--- config.mk ---
export PLATFORM = ihp-sg13g2
export DESIGN_NAME = lab4_sys_mem_arbiter
export DESIGN_NICKNAME = d
export VERILOG_FILES = /design/src/rtl/lab4_sys_mem_arbiter.sv
export SDC_FILE = /design/constraint.sdc
export NUM_CORES = 1
export LEC_CHECK = 0
export BUFFER_PORTS_ARGS = -buffer_cell sg13g2_buf_2
export CAP_MARGIN = 10
export CORE_AREA = 20 20 311 314
export DETAILED_ROUTE_END_ITERATION = 6
export DIE_AREA = 0 0 331 334
export GPL_ROUTABILITY_DRIVEN = 0
export MAX_ROUTING_LAYER = Metal4
export PLACE_DENSITY = 0.42
export SLEW_MARGIN = 25
export SYNTH_ARGS = -nofsm -noshare
export SYNTH_HDL_FRONTEND = slang
export SYNTH_SLANG_ARGS = --single-unit
--- constraint.sdc ---
create_clock -name clk -period 1.4 [get_ports clk]
set_input_delay 0.21 -clock clk [delete_from_list [all_inputs] [get_ports clk]]
set_output_delay 0.21 -clock clk [all_outputs]
set_load 0.01 [all_outputs]
--- src/rtl/lab4_sys_mem_arbiter.sv ---
// Two-to-one refill arbiter: round-robin merge of icache/dcache memory requests
// with in-order steering of memory responses through a FIFO of requester IDs.

package lab4_sys_mem_pkg;

  localparam logic [2:0] MEM_TYPE_READ  = 3'd0;
  localparam logic [2:0] MEM_TYPE_WRITE = 3'd1;

  typedef struct packed {
    logic [2:0]   msg_type;
    logic [7:0]   opaque;
    logic [31:0]  addr;
    logic [3:0]   len;
    logic [127:0] data;
  } mem_req_16B_t;

  typedef struct packed {
    logic [2:0]   msg_type;
    logic [7:0]   opaque;
    logic [1:0]   test;
    logic [3:0]   len;
    logic [127:0] data;
  } mem_resp_16B_t;

endpackage

module lab4_sys_mem_arbiter
  import lab4_sys_mem_pkg::*;
#(
  parameter int p_num_outstanding = 4
) (
  input  logic          clk,
  input  logic          reset,

  input  mem_req_16B_t  in0_reqstream_msg,
  input  logic          in0_reqstream_val,
  output logic          in0_reqstream_rdy,

  input  mem_req_16B_t  in1_reqstream_msg,
  input  logic          in1_reqstream_val,
  output logic          in1_reqstream_rdy,

  output mem_resp_16B_t in0_respstream_msg,
  output logic          in0_respstream_val,
  input  logic          in0_respstream_rdy,

  output mem_resp_16B_t in1_respstream_msg,
  output logic          in1_respstream_val,
  input  logic          in1_respstream_rdy,

  output mem_req_16B_t  mem_reqstream_msg,
  output logic          mem_reqstream_val,
  input  logic          mem_reqstream_rdy,

  input  mem_resp_16B_t mem_respstream_msg,
  input  logic          mem_respstream_val,
  output logic          mem_respstream_rdy
);

  localparam int PtrW = (p_num_outstanding > 1) ? $clog2(p_num_outstanding) : 1;
  localparam int CntW = $clog2(p_num_outstanding + 1);

  logic                         prio_q, prio_d;
  logic [p_num_outstanding-1:0] id_fifo_q, id_fifo_d;
  logic [PtrW-1:0]              head_q, head_d;
  logic [PtrW-1:0]              tail_q, tail_d;
  logic [CntW-1:0]              count_q, count_d;

  logic grant0, grant1, grant_id;
  logic full, empty;
  logic head_id;
  logic push, pop;

  // Grant looks only at the valids and prio, never at any ready, so the
  // arbiter cannot form a combinational loop with the memory handshake.
  always_comb begin
    grant0   = in0_reqstream_val & (~in1_reqstream_val | ~prio_q);
    grant1   = in1_reqstream_val & (~in0_reqstream_val |  prio_q);
    grant_id = grant1;

    full  = (count_q == CntW'(p_num_outstanding));
    empty = (count_q == '0);

    mem_reqstream_val = (in0_reqstream_val | in1_reqstream_val) & ~full & ~reset;
    mem_reqstream_msg = grant_id ? in1_reqstream_msg : in0_reqstream_msg;
    in0_reqstream_rdy = grant0 & mem_reqstream_rdy & ~full & ~reset;
    in1_reqstream_rdy = grant1 & mem_reqstream_rdy & ~full & ~reset;

    push = mem_reqstream_val & mem_reqstream_rdy;
  end

  // Responses return in request order, so the FIFO head names the destination.
  always_comb begin
    head_id = id_fifo_q[head_q];

    in0_respstream_msg = mem_respstream_msg;
    in1_respstream_msg = mem_respstream_msg;
    in0_respstream_val = mem_respstream_val & ~empty & ~reset & ~head_id;
    in1_respstream_val = mem_respstream_val & ~empty & ~reset &  head_id;

    mem_respstream_rdy = ~empty & ~reset &
                         (head_id ? in1_respstream_rdy : in0_respstream_rdy);

    pop = mem_respstream_val & mem_respstream_rdy;
  end

  always_comb begin
    prio_d    = prio_q;
    id_fifo_d = id_fifo_q;
    head_d    = head_q;
    tail_d    = tail_q;
    count_d   = count_q;

    if (push) begin
      id_fifo_d[tail_q] = grant_id;
      tail_d            = tail_q + PtrW'(1);
      prio_d            = ~grant_id;
    end

    if (pop) begin
      head_d = head_q + PtrW'(1);
    end

    case ({push, pop})
      2'b10:   count_d = count_q + CntW'(1);
      2'b01:   count_d = count_q - CntW'(1);
      default: count_d = count_q;
    endcase
  end

  always_ff @(posedge clk) begin
    if (reset) begin
      prio_q    <= 1'b0;
      id_fifo_q <= '0;
      head_q    <= '0;
      tail_q    <= '0;
      count_q   <= '0;
    end else begin
      prio_q    <= prio_d;
      id_fifo_q <= id_fifo_d;
      head_q    <= head_d;
      tail_q    <= tail_d;
      count_q   <= count_d;
    end
  end

endmodule

==> summary.txt, run 1 <==
Setup path
  – Worst Setup SP: in0_reqstream_val
  – CP Max Fanout: 8
  – CP arrival: 1.17 ns
  – Slowest cell on the critical path: mux2_1
  – Crit-path cells: buf_2, inv_1, o21ai_1, buf_2, buf_8, buf_16, buf_16, buf_16, mux2_1, buf_2
  – Worst r2r dst: count_q[1]
  – Critical path class: in -> out
  – Reg-to-Reg Start: head_q[0]
  – Max incr delay on CP: 0.19 ns
  – Reg2reg path depth: 6
  – R2r setup slk: 0.17 ns
  – Worst Setup EP: mem_reqstream_msg[139]
  – Critical path data required time: 1.19 ns
  – Crit start category: input pin
  – CP endpoint kind: primary output

Timing
  – Min Tclk post-route: 1.38 ns
  – Actual slew at the worst max-slew pin: 0.227 ns
  – Max-fanout violation count: 0
  – Clk_skew: 0.000222 ns
  – Max Clock Freq: 724 MHz
  – Relative slew slack: 0.909
  – Final period utilization: 0.986
  – RSZ-0062 raised after global routing: true
  – Hold Violations, Final: 0
  – Max Slew Vio Count: 0
  – Fin Hold WS: 0.338 ns
  – Setup TNS: 0 ns
  – Final Setup Violations: 0

Route
  – Routed WL per cell: 68.4 µm
  – WL final: 59.2 mm
  – Iteration-0 DRC count of the detailed router: 316
  – Drt first pass iters: 4
  – Final ANT Viol Nets: 0
  – Via density: 5.74
  – DR vias: 4,968
  – Residual DRC count: 0

CTS
  – CTS Buf Count: 3
  – CTS H-Tree Depth: 1
  – CTS max path bufs: 2
  – Root Buffer: buf_16
  – Clk slew on worst S/H paths: 0.02 ns
  – CTS Sinks: 12
  – Hold_buf cts: 0
  – CTS tree: built
  – Worst skew pair latency: 0.12 ns

Synth
  – Yosys reg bits: 12
  – Synth cell types: 33
  – Syn Inst Count: 572
  – Syn Area/Cell: 12.1 µm²
  – Synth Cell Area: 6920 µm²
  – Register area share after synthesis: 0.0849
  – Ys Warns: 1

Job
  – Max-Cap Viols: 0

Cells and area
  – Most common cell after layout, fill and taps aside: buf_2
  – Layout Nets: 1,370
  – Area Overhead vs Synth: 69.5%
  – Number of fill cells: 6,305
  – Most frequent cells in the layout: buf_2 (499), mux2_1 (146), buf_8 (38)
  – Seq. cell area: 590 µm²
  – Post-layout util: 0.139
  – Non-filler instance count after layout: 865
  – ANT cells: 0
  – Layout cell share with drive strength beyond 1: 0.723
  – Multi-input gate area: 3960 µm²

Hold path
  – Hold Crit Class: reg -> reg

Floorplanning
  – Core area: 84,500 µm²
  – N_taps: 0
  – Die Span X: 331 µm
  – IO Pins: 974
  – Row Count: 77
  – Die H: 334 µm
  – Die area: 111,000 µm²
  – Initial Util: 0.0819

Power
  – Leak: 4640 nW
  – Power density cells: 237 nW/µm²
  – Maximum VDD drop: 1680 µV

GRT
  – Vias in the first global route: 5,364
  – Pin count of the biggest net entering global routing: 9
  – GR Overflow Total: 0
  – GR Util All Layers: 0.0895
  – Initial antenna violation count: 0
  – First-pass GRT wire length: 71.8 mm

Run status
  – Status: complete, no violations

Placement
  – PortBufs: 538
  – Post-DP HPWL: 55.7 mm
  – Inst Count DP: 851
-- logic make-up (layout without fill, tap and decap cells) --
family | Yosys count | count (layout) | share of synthesized area
xor+xnor | 5 | 5 | 0.0105
mux | 182 | 182 | 0.480
compound gates | 9 | 9 | 0.0134
flops | 12 | 12 | 0.0849
buf+inv | 322 | 604 | 0.350
simple gates | 41 | 41 | 0.0595
other cells | 1 | 12 | 0.00105
-- cell usage after synthesis --
master,n,area (µm²)
o21ai_1,3,27.2
and3_2,1,12.7
nand2b_1,1,9.07
mux2_1,180,3270
nand2b_2,1,14.5
nor4_1,1,10.9
xnor2_1,3,43.5
nand4_1,1,10.9
buf_8,1,23.6
or4_1,2,29.0
nand3b_1,2,25.4
inv_1,8,43.5
nor2_1,9,65.3
buf_16,1,45.4
nand3_1,3,27.2
nor3_1,4,36.3
a221oi_1,2,29.0
a21oi_1,4,36.3
buf_4,2,29.0
xor2_1,2,29.0
nor2b_2,1,12.7
buf_1,291,2110
nor2b_1,6,54.4
mux2_2,1,20.0
or2_1,2,18.1
nand2_1,3,21.8
dfrbpq_1,12,588
and2_1,1,9.07
buf_2,19,172
nor2_2,1,10.9
nor4_2,2,43.5
tiehi,1,7.26
mux4_1,1,38.1
-- critical path, delay by kind of cell --
family	cells	cell delay (ns)
buffers and inverters	8	0.64
muxes	1	0.19
AOI/OAI and AO/OA	1	0.12
-- sequential cells by signal, indices dropped and copies added, names as in the netlist --
register	count
id_fifo_q	4
count_q	3
head_q	2
prio_q	1
tail_q	2
-- per-layer routing --
layer | part of all wire | vias to the layer above | routed length [µm] | global-route usage
Metal1 | - | 2212 | - | -
Metal2 | 0.46 | 2513 | 27300 | 0.139
Metal3 | 0.50 | 243 | 29700 | 0.116
Metal4 | 0.037 | 0 | 2180 | 0.00780
Metal5 | 0 | - | 0 | -
-- layout make-up --
| cell class | count | share of cell area |
|---|---|---|
| clock buffer | 3 | 0.0116 |
| tie | 12 | 0.00742 |
| sequential | 12 | 0.0503 |
| multi-input combinational | 237 | 0.338 |
| timing repair buffer | 593 | 0.589 |
| inverter | 8 | 0.00371 |
-- worst min path at each step --
| stage | startpoint | end | slack [ns] | depth (start not counted) |
|---|---|---|---|---|
| after floorplan | prio_q | prio_q | 0.30 | 2 |
| after global placement | head_q[1] | head_q[1] | 0.33 | 2 |
| final | head_q[1] | head_q[1] | 0.34 | 2 |
| after global routing | head_q[1] | head_q[1] | 0.36 | 2 |
| after CTS | head_q[1] | head_q[1] | 0.34 | 2 |
| after detailed placement | head_q[1] | head_q[1] | 0.34 | 2 |
-- repair_timing --
| item | CTS | global route |
|---|---|---|
| hold endpoints to repair | 0 | 0 |
| setup endpoints to repair | 175 | 130 |
| setup buffers | 5 | 6 |
| pin swaps | 1 | 0 |
| resized for setup | 58 | 87 |
-- per-stage QoR --
step	total power, mW	worst slack [ns]	instance area (µm²)
after floorplan	1.39	0.267	7000
after global placement	2.09	-0.228	10100
after detailed placement	2.09	-0.428	10100
after CTS	2.63	-0.00452	10800
after global routing	2.93	-0.0680	11700
final	2.78	0.0192	11700
-- where the power goes --
group          switching (mW)  internal, mW  total (mW)
Clock                   0.103         0.312       0.420
Combinational           0.726          1.13        1.85
Sequential             0.0136         0.491       0.504
Total                   0.843          1.93        2.78
Power figures use the tool's default switching activity.
==> run 2, diff against run 1 <==
- BUFFER_PORTS_ARGS: -buffer_cell sg13g2_buf_2 -> unset
- CORE_AREA: 20 20 311 314 -> 20 20 316 319
- DIE_AREA: 0 0 331 334 -> 0 0 336 339
- DONT_BUFFER_PORTS: unset -> 1
- PLACE_DENSITY: 0.42 -> 0.3
==> summary.txt, run 2 (synthesized netlist as in run 1, its figures left out) <==
Run status
  – Status: complete, no violations

Floorplanning
  – Row Count: 78
  – Die area: 114,000 µm²
  – Die H: 339 µm
  – IO Pins: 974
  – Die Span X: 336 µm
  – Initial Util: 0.0794
  – Core area: 87,200 µm²
  – N_taps: 0

Hold path
  – Origin of the worst min-delay path: reset
  – Hold path cells: 1
  – WHS Endpoint: id_fifo_q[1]
  – Hold Crit Class: in -> reg

GRT
  – First-pass GRT wire length: 60.1 mm
  – GR Util All Layers: 0.0752
  – Initial antenna violation count: 0
  – GR Overflow Total: 0
  – Vias in the first global route: 3,247
  – Pin count of the biggest net entering global routing: 18

Power
  – Power density cells: 304 nW/µm²
  – Maximum VDD drop: 3530 µV
  – Leak: 5070 nW
  – Power, Total: 2.12 mW

Cells and area
  – Most frequent cells in the layout: mux2_1 (126), mux2_2 (55), buf_16 (30)
  – Most common cell after layout, fill and taps aside: mux2_1
  – Layout cell share with drive strength beyond 1: 0.353
  – Layout Nets: 862
  – Seq. cell area: 588 µm²
  – Largest Register: id_fifo_q
  – Number of flip-flops in the largest register: 4
  – Multi-input gate area: 4000 µm²
  – ANT cells: 0
  – Area Overhead vs Synth: 0.629%
  – Post-route cell area: 6970 µm²
  – Number of fill cells: 6,590
  – Regs by FF count: id_fifo_q (4), count_q (3)

Timing
  – Relative slew slack: 0.864
  – Final Setup Violations: 0
  – Clk_skew: 0.000959 ns
  – Min Tclk post-route: 1.39 ns
  – Max-fanout violation count: 0
  – Actual slew at the worst max-slew pin: 0.341 ns
  – Max Clock Freq: 717 MHz
  – RSZ-0062 raised after global routing: true
  – Final period utilization: 0.996
  – Hold Violations, Final: 0
  – Max Slew Vio Count: 0

Setup path
  – Worst Path Buf+Inv: 7
  – Max incr delay on CP: 0.20 ns
  – Crit-path cells: o21ai_1, buf_8, buf_16, buf_16, buf_16, buf_16, buf_16, buf_1, mux2_2
  – Worst Setup SP: prio_q
  – CP top delay family: buffers and inverters
  – Reg-to-Reg Start: head_q[0]
  – Reg2reg path depth: 5
  – CP endpoint kind: primary output
  – Critical path data required time: 1.19 ns
  – CP arrival: 1.18 ns
  – CP Max Fanout: 7
  – Worst r2r dst: count_q[1]
  – Crit start category: flip-flop
  – Slowest cell on the critical path: mux2_2
  – R2r setup slk: 0.20 ns
  – Critical path class: reg -> out
  – Crit path top cell by count: buf_16

Route
  – Routed WL per cell: 143 µm
  – Drt first pass iters: 6
  – Iteration-0 DRC count of the detailed router: 150
  – Final ANT Viol Nets: 0
  – WL final: 51.2 mm
  – DR vias: 3,039
  – Via density: 8.51
  – Residual DRC count: 0

CTS
  – CTS Buf Count: 3
  – CTS Sinks: 12
  – Clk slew on worst S/H paths: 0.02 ns
  – CTS tree: built
  – CTS max path bufs: 2
  – Hold_buf cts: 0
  – CTS H-Tree Depth: 1
  – Worst skew pair latency: 0.12 ns
  – Root Buffer: buf_16

Placement
  – Placed cell area: 5820 µm²
  – Post-DP HPWL: 48.5 mm
  – PortBufs: 0

Job
  – Max-Cap Viols: 0
## run 2: cell types whose count changed in the layout (fill, tap and decap cells not counted), sizes merged
| cell | previous run | this run |
|---|---|---|
| buf | 596 | 88 |
## run 2: area by class of cell
class	instances	area share
repair buffers	85	0.303
multi-input cells	237	0.574
clock buffers	3	0.0195
tie cells	12	0.0125
flip-flops and latches	12	0.0844
inverters	8	0.00625
## run 2: worst max path at each step
stage	end	slack, ns	depth (start not counted)
6_report	mem_reqstream_msg[110]	0.006	9
5_1_grt	mem_reqstream_msg[80]	-0.1	9
4_1_cts	mem_reqstream_msg[80]	-0.06	9
3_5_place_dp	mem_reqstream_msg[113]	-0.32	10
3_3_place_gp	mem_reqstream_msg[165]	-0.25	9
2_1_floorplan	id_fifo_q[1]	0.27	7
## run 2: layer usage
| metal | global-route usage | routed length, µm | share of wire | vias to the layer above |
|---|---|---|---|---|
| Metal5 | - | 0 | 0 | - |
| Metal4 | 0.0104 | 2660 | 0.052 | 0 |
| Metal3 | 0.0941 | 25100 | 0.49 | 221 |
| Metal2 | 0.117 | 23400 | 0.46 | 1630 |
| Metal1 | - | - | - | 1188 |
## run 2: power by group
part	switching, mW	internal (mW)
combinational	0.521	0.675
sequential	0.0116	0.490
clock	0.104	0.312
total	0.636	1.48
## run 2: timing repair
item                                    in CTS  in global routing
hold endpoints to repair                     0                  0
gates resized for setup                     77                 37
endpoints found under the setup margin     124                111
pin swaps                                    1                  0
setup buffers                               16                  5
gates cloned                                 0                  0
## run 2: worst reg2reg max path, delay by kind of cell (launching register included)
family | cells | stage delay, ns
AO/OA/AOI/OAI | 1 | 0.10
flip-flops | 1 | 0.23
multiplexers | 2 | 0.53
AND/OR/NAND/NOR | 2 | 0.24
## run 2: metrics by stage
| step | instances | setup slack [ns] | util | TNS [ns] | hold slack, ns |
|---|---|---|---|---|---|
| 4_1_cts | 352 | -0.0559 | 0.0764 | -1.79 | 0.150 |
| 2_1_floorplan | 583 | 0.267 | - | 0 | 0.296 |
| 3_3_place_gp | 331 | -0.252 | 0.0665 | -3.14 | 0.284 |
| 3_5_place_dp | 333 | -0.322 | 0.0667 | -17.16 | 0.286 |
| 6_report | 357 | 0.00571 | 0.0799 | 0 | 0.143 |
| 5_1_grt | 357 | -0.0964 | 0.0799 | -5.42 | 0.152 |
==> run 3, diff against run 2 <==
- ABC_AREA: unset -> 1
- CORE_AREA: 20 20 316 319 -> 20 20 314 317
- DIE_AREA: 0 0 336 339 -> 0 0 334 337
==> summary.txt, run 3 <==
Synth
  – Syn Area/Cell: 11.8 µm²
  – Syn Inst Count: 582
  – Main combinational cell family by area after synthesis: multiplexers
  – Synth Cell Area: 6840 µm²
  – Yosys top cell area share: 0.464
  – Yosys reg bits: 12
  – Yosys top cell by area: mux2_1
  – Simple logic cell fraction of the synthesized area: 0.0724
  – Ranking of synthesized cells by area: mux2_1 (46%), buf_1 (31%), dfrbpq_1 (8.6%), buf_2 (1.9%), nand2_1 (1.3%)
  – Register area share after synthesis: 0.0859
  – Most used DFF post-synth: dfrbpq_1
  – Post-synth top cells: buf_1 (296), mux2_1 (175), buf_2 (14)
  – Most frequent cell after synthesis: buf_1
  – Synth cell types: 27
  – Mux cell area share after synthesis: 0.464
  – Post-synthesis compound-gate area fraction: 0.0202
  – Ys Warns: 1
  – Xor and xnor fraction of the mapped netlist area: 0.00212

GRT
  – First-pass GRT wire length: 62.3 mm
  – Vias in the first global route: 3,213
  – GR Overflow Total: 0
  – GR Util All Layers: 0.0815
  – Initial antenna violation count: 0
  – Pin count of the biggest net entering global routing: 9

Timing
  – Setup TNS: 0 ns
  – Final Setup Violations: 0
  – Max-fanout violation count: 0
  – Hold Violations, Final: 0
  – Min Tclk post-route: 1.34 ns
  – Max Slew Vio Count: 0
  – Clk_skew: 0.00146 ns
  – RSZ-0062 raised after global routing: true
  – Max Clock Freq: 744 MHz
  – Relative slew slack: 0.919
  – Actual slew at the worst max-slew pin: 0.202 ns
  – Final period utilization: 0.960

Power
  – Power, Total: 1.84 mW
  – Leak: 5010 nW
  – Power density cells: 342 nW/µm²
  – Maximum VDD drop: 1750 µV

CTS
  – CTS Buf Count: 3
  – Clk slew on worst S/H paths: 0.02 ns
  – CTS max path bufs: 2
  – Worst skew pair latency: 0.12 ns
  – Root Buffer: buf_16
  – CTS Sinks: 12
  – Hold_buf cts: 0
  – CTS H-Tree Depth: 1
  – CTS tree: built

Run status
  – Status: complete, no violations

Cells and area
  – Largest Register: id_fifo_q
  – Layout cell share with drive strength beyond 1: 0.186
  – Layout Nets: 833
  – ANT cells: 0
  – Area Overhead vs Synth: -21.3%
  – Regs by FF count: id_fifo_q (4), count_q (3)
  – Number of flip-flops in the largest register: 4
  – Most common cell after layout, fill and taps aside: mux2_1
  – Most frequent cells in the layout: mux2_1 (173), buf_8 (16)

Floorplanning
  – N_taps: 0
  – Initial Util: 0.0800
  – Row Count: 77
  – Die area: 113,000 µm²
  – Die H: 337 µm
  – Die Span X: 334 µm
  – Core area: 85,500 µm²
  – IO Pins: 974

Hold path
  – Hold path cells: 1
  – Hold Crit Class: in -> reg
  – Origin of the worst min-delay path: reset
  – WHS Endpoint: count_q[1]

Route
  – DR vias: 3,044
  – Metal2 Wirelength: 21.8 mm
  – Via density: 9.28
  – Drt first pass iters: 4
  – Final ANT Viol Nets: 0
  – Metal3 Routed Length: 27.2 mm
  – Iteration-0 DRC count of the detailed router: 310
  – WL final: 53.3 mm
  – Residual DRC count: 0
  – Routed WL per cell: 163 µm
  – Top sig layer: Metal4
  – DR WL Metal4: 4.29 mm

Setup path
  – CP arrival: 1.13 ns
  – Worst r2r dst: count_q[2]
  – Crit start category: flip-flop
  – Critical path class: reg -> out
  – R2r setup slk: 0.20 ns
  – Reg2reg path depth: 10
  – Reg-to-Reg Start: count_q[0]
  – Critical path data required time: 1.19 ns
  – CP endpoint kind: primary output
  – CP Max Fanout: 8

Placement
  – PortBufs: 0
  – Post-DP HPWL: 50.7 mm

Job
  – Max-Cap Viols: 0
-- run 3: changes by cell type after synthesis, moves of 5 or more --
| cell | before | now |
|---|---|---|
| nand2_2 | 0 | 8 |
| buf_1 | 291 | 296 |
| nand2_1 | 3 | 12 |
| mux2_1 | 180 | 175 |
| nand3_1 | 3 | 9 |
| buf_2 | 19 | 14 |
-- run 3: cell type report --
class | count | area (µm²)
Timing Repair Buffer | 43 | 646
Sequential cell | 12 | 588
Tie cell | 12 | 87.1
Multi-Input combinational cell | 245 | 3830
Inverter | 13 | 103
Clock buffer | 3 | 136
Fill cell | 6600 | 80100
-- run 3: critical path, stage by stage, from the launching register on --
cell      delay (ns)
dfrbpq_1        0.17
o21ai_1         0.08
buf_2           0.11
buf_8           0.10
buf_8           0.09
buf_8           0.08
buf_2           0.11
mux2_1          0.25
-- run 3: worst max path at each step --
stage	start	to	slack, ns
6_report	prio_q	mem_reqstream_msg[154]	0.06
3_3_place_gp	in0_reqstream_val	mem_reqstream_msg[11]	-0.02
5_1_grt	prio_q	mem_reqstream_msg[2]	-0.003
4_1_cts	prio_q	mem_reqstream_msg[102]	0.03
3_5_place_dp	in0_reqstream_val	mem_reqstream_msg[11]	-0.04
2_1_floorplan	in0_reqstream_val	mem_reqstream_msg[155]	0.27
-- run 3: logic make-up after synthesis --
logic type | Yosys count
xor gates and xnor gates | 1
muxes | 175
DFF | 12
buffers and inverters | 324
and+or+nand+nor | 55
AOI/OAI and AO/OA | 14
other | 1
-- run 3: metrics by stage --
stage                     hold WS [ns]    util  cells  setup WS (ns)  area, µm²
final                            0.148  0.0630    328         0.0567       5390
after global routing             0.177  0.0630    328       -0.00346       5390
after CTS                        0.186  0.0629    328         0.0338       5380
after detailed placement         0.288  0.0610    324        -0.0435       5220
after global placement           0.292  0.0610    324        -0.0172       5220
after floorplan                  0.264       -    593          0.268       6920
-- run 3: repair_timing --
action | CTS | global route
pin swaps | 1 | 0
gates resized for setup | 2 | 4
setup endpoints to repair | 125 | 13
hold endpoints to repair | 0 | 0
setup buffers | 1 | 0
-- run 3: per-layer routing --
layer,vias to the layer above,GRT usage
Metal5,-,-
Metal4,0,0.0127
Metal3,218,0.109
Metal2,1698,0.116
Metal1,1128,-
-- run 3: where the power goes --
group	internal, mW	switching (mW)
sequential	0.496	0.0128
combinational	0.417	0.494
clock	0.312	0.107
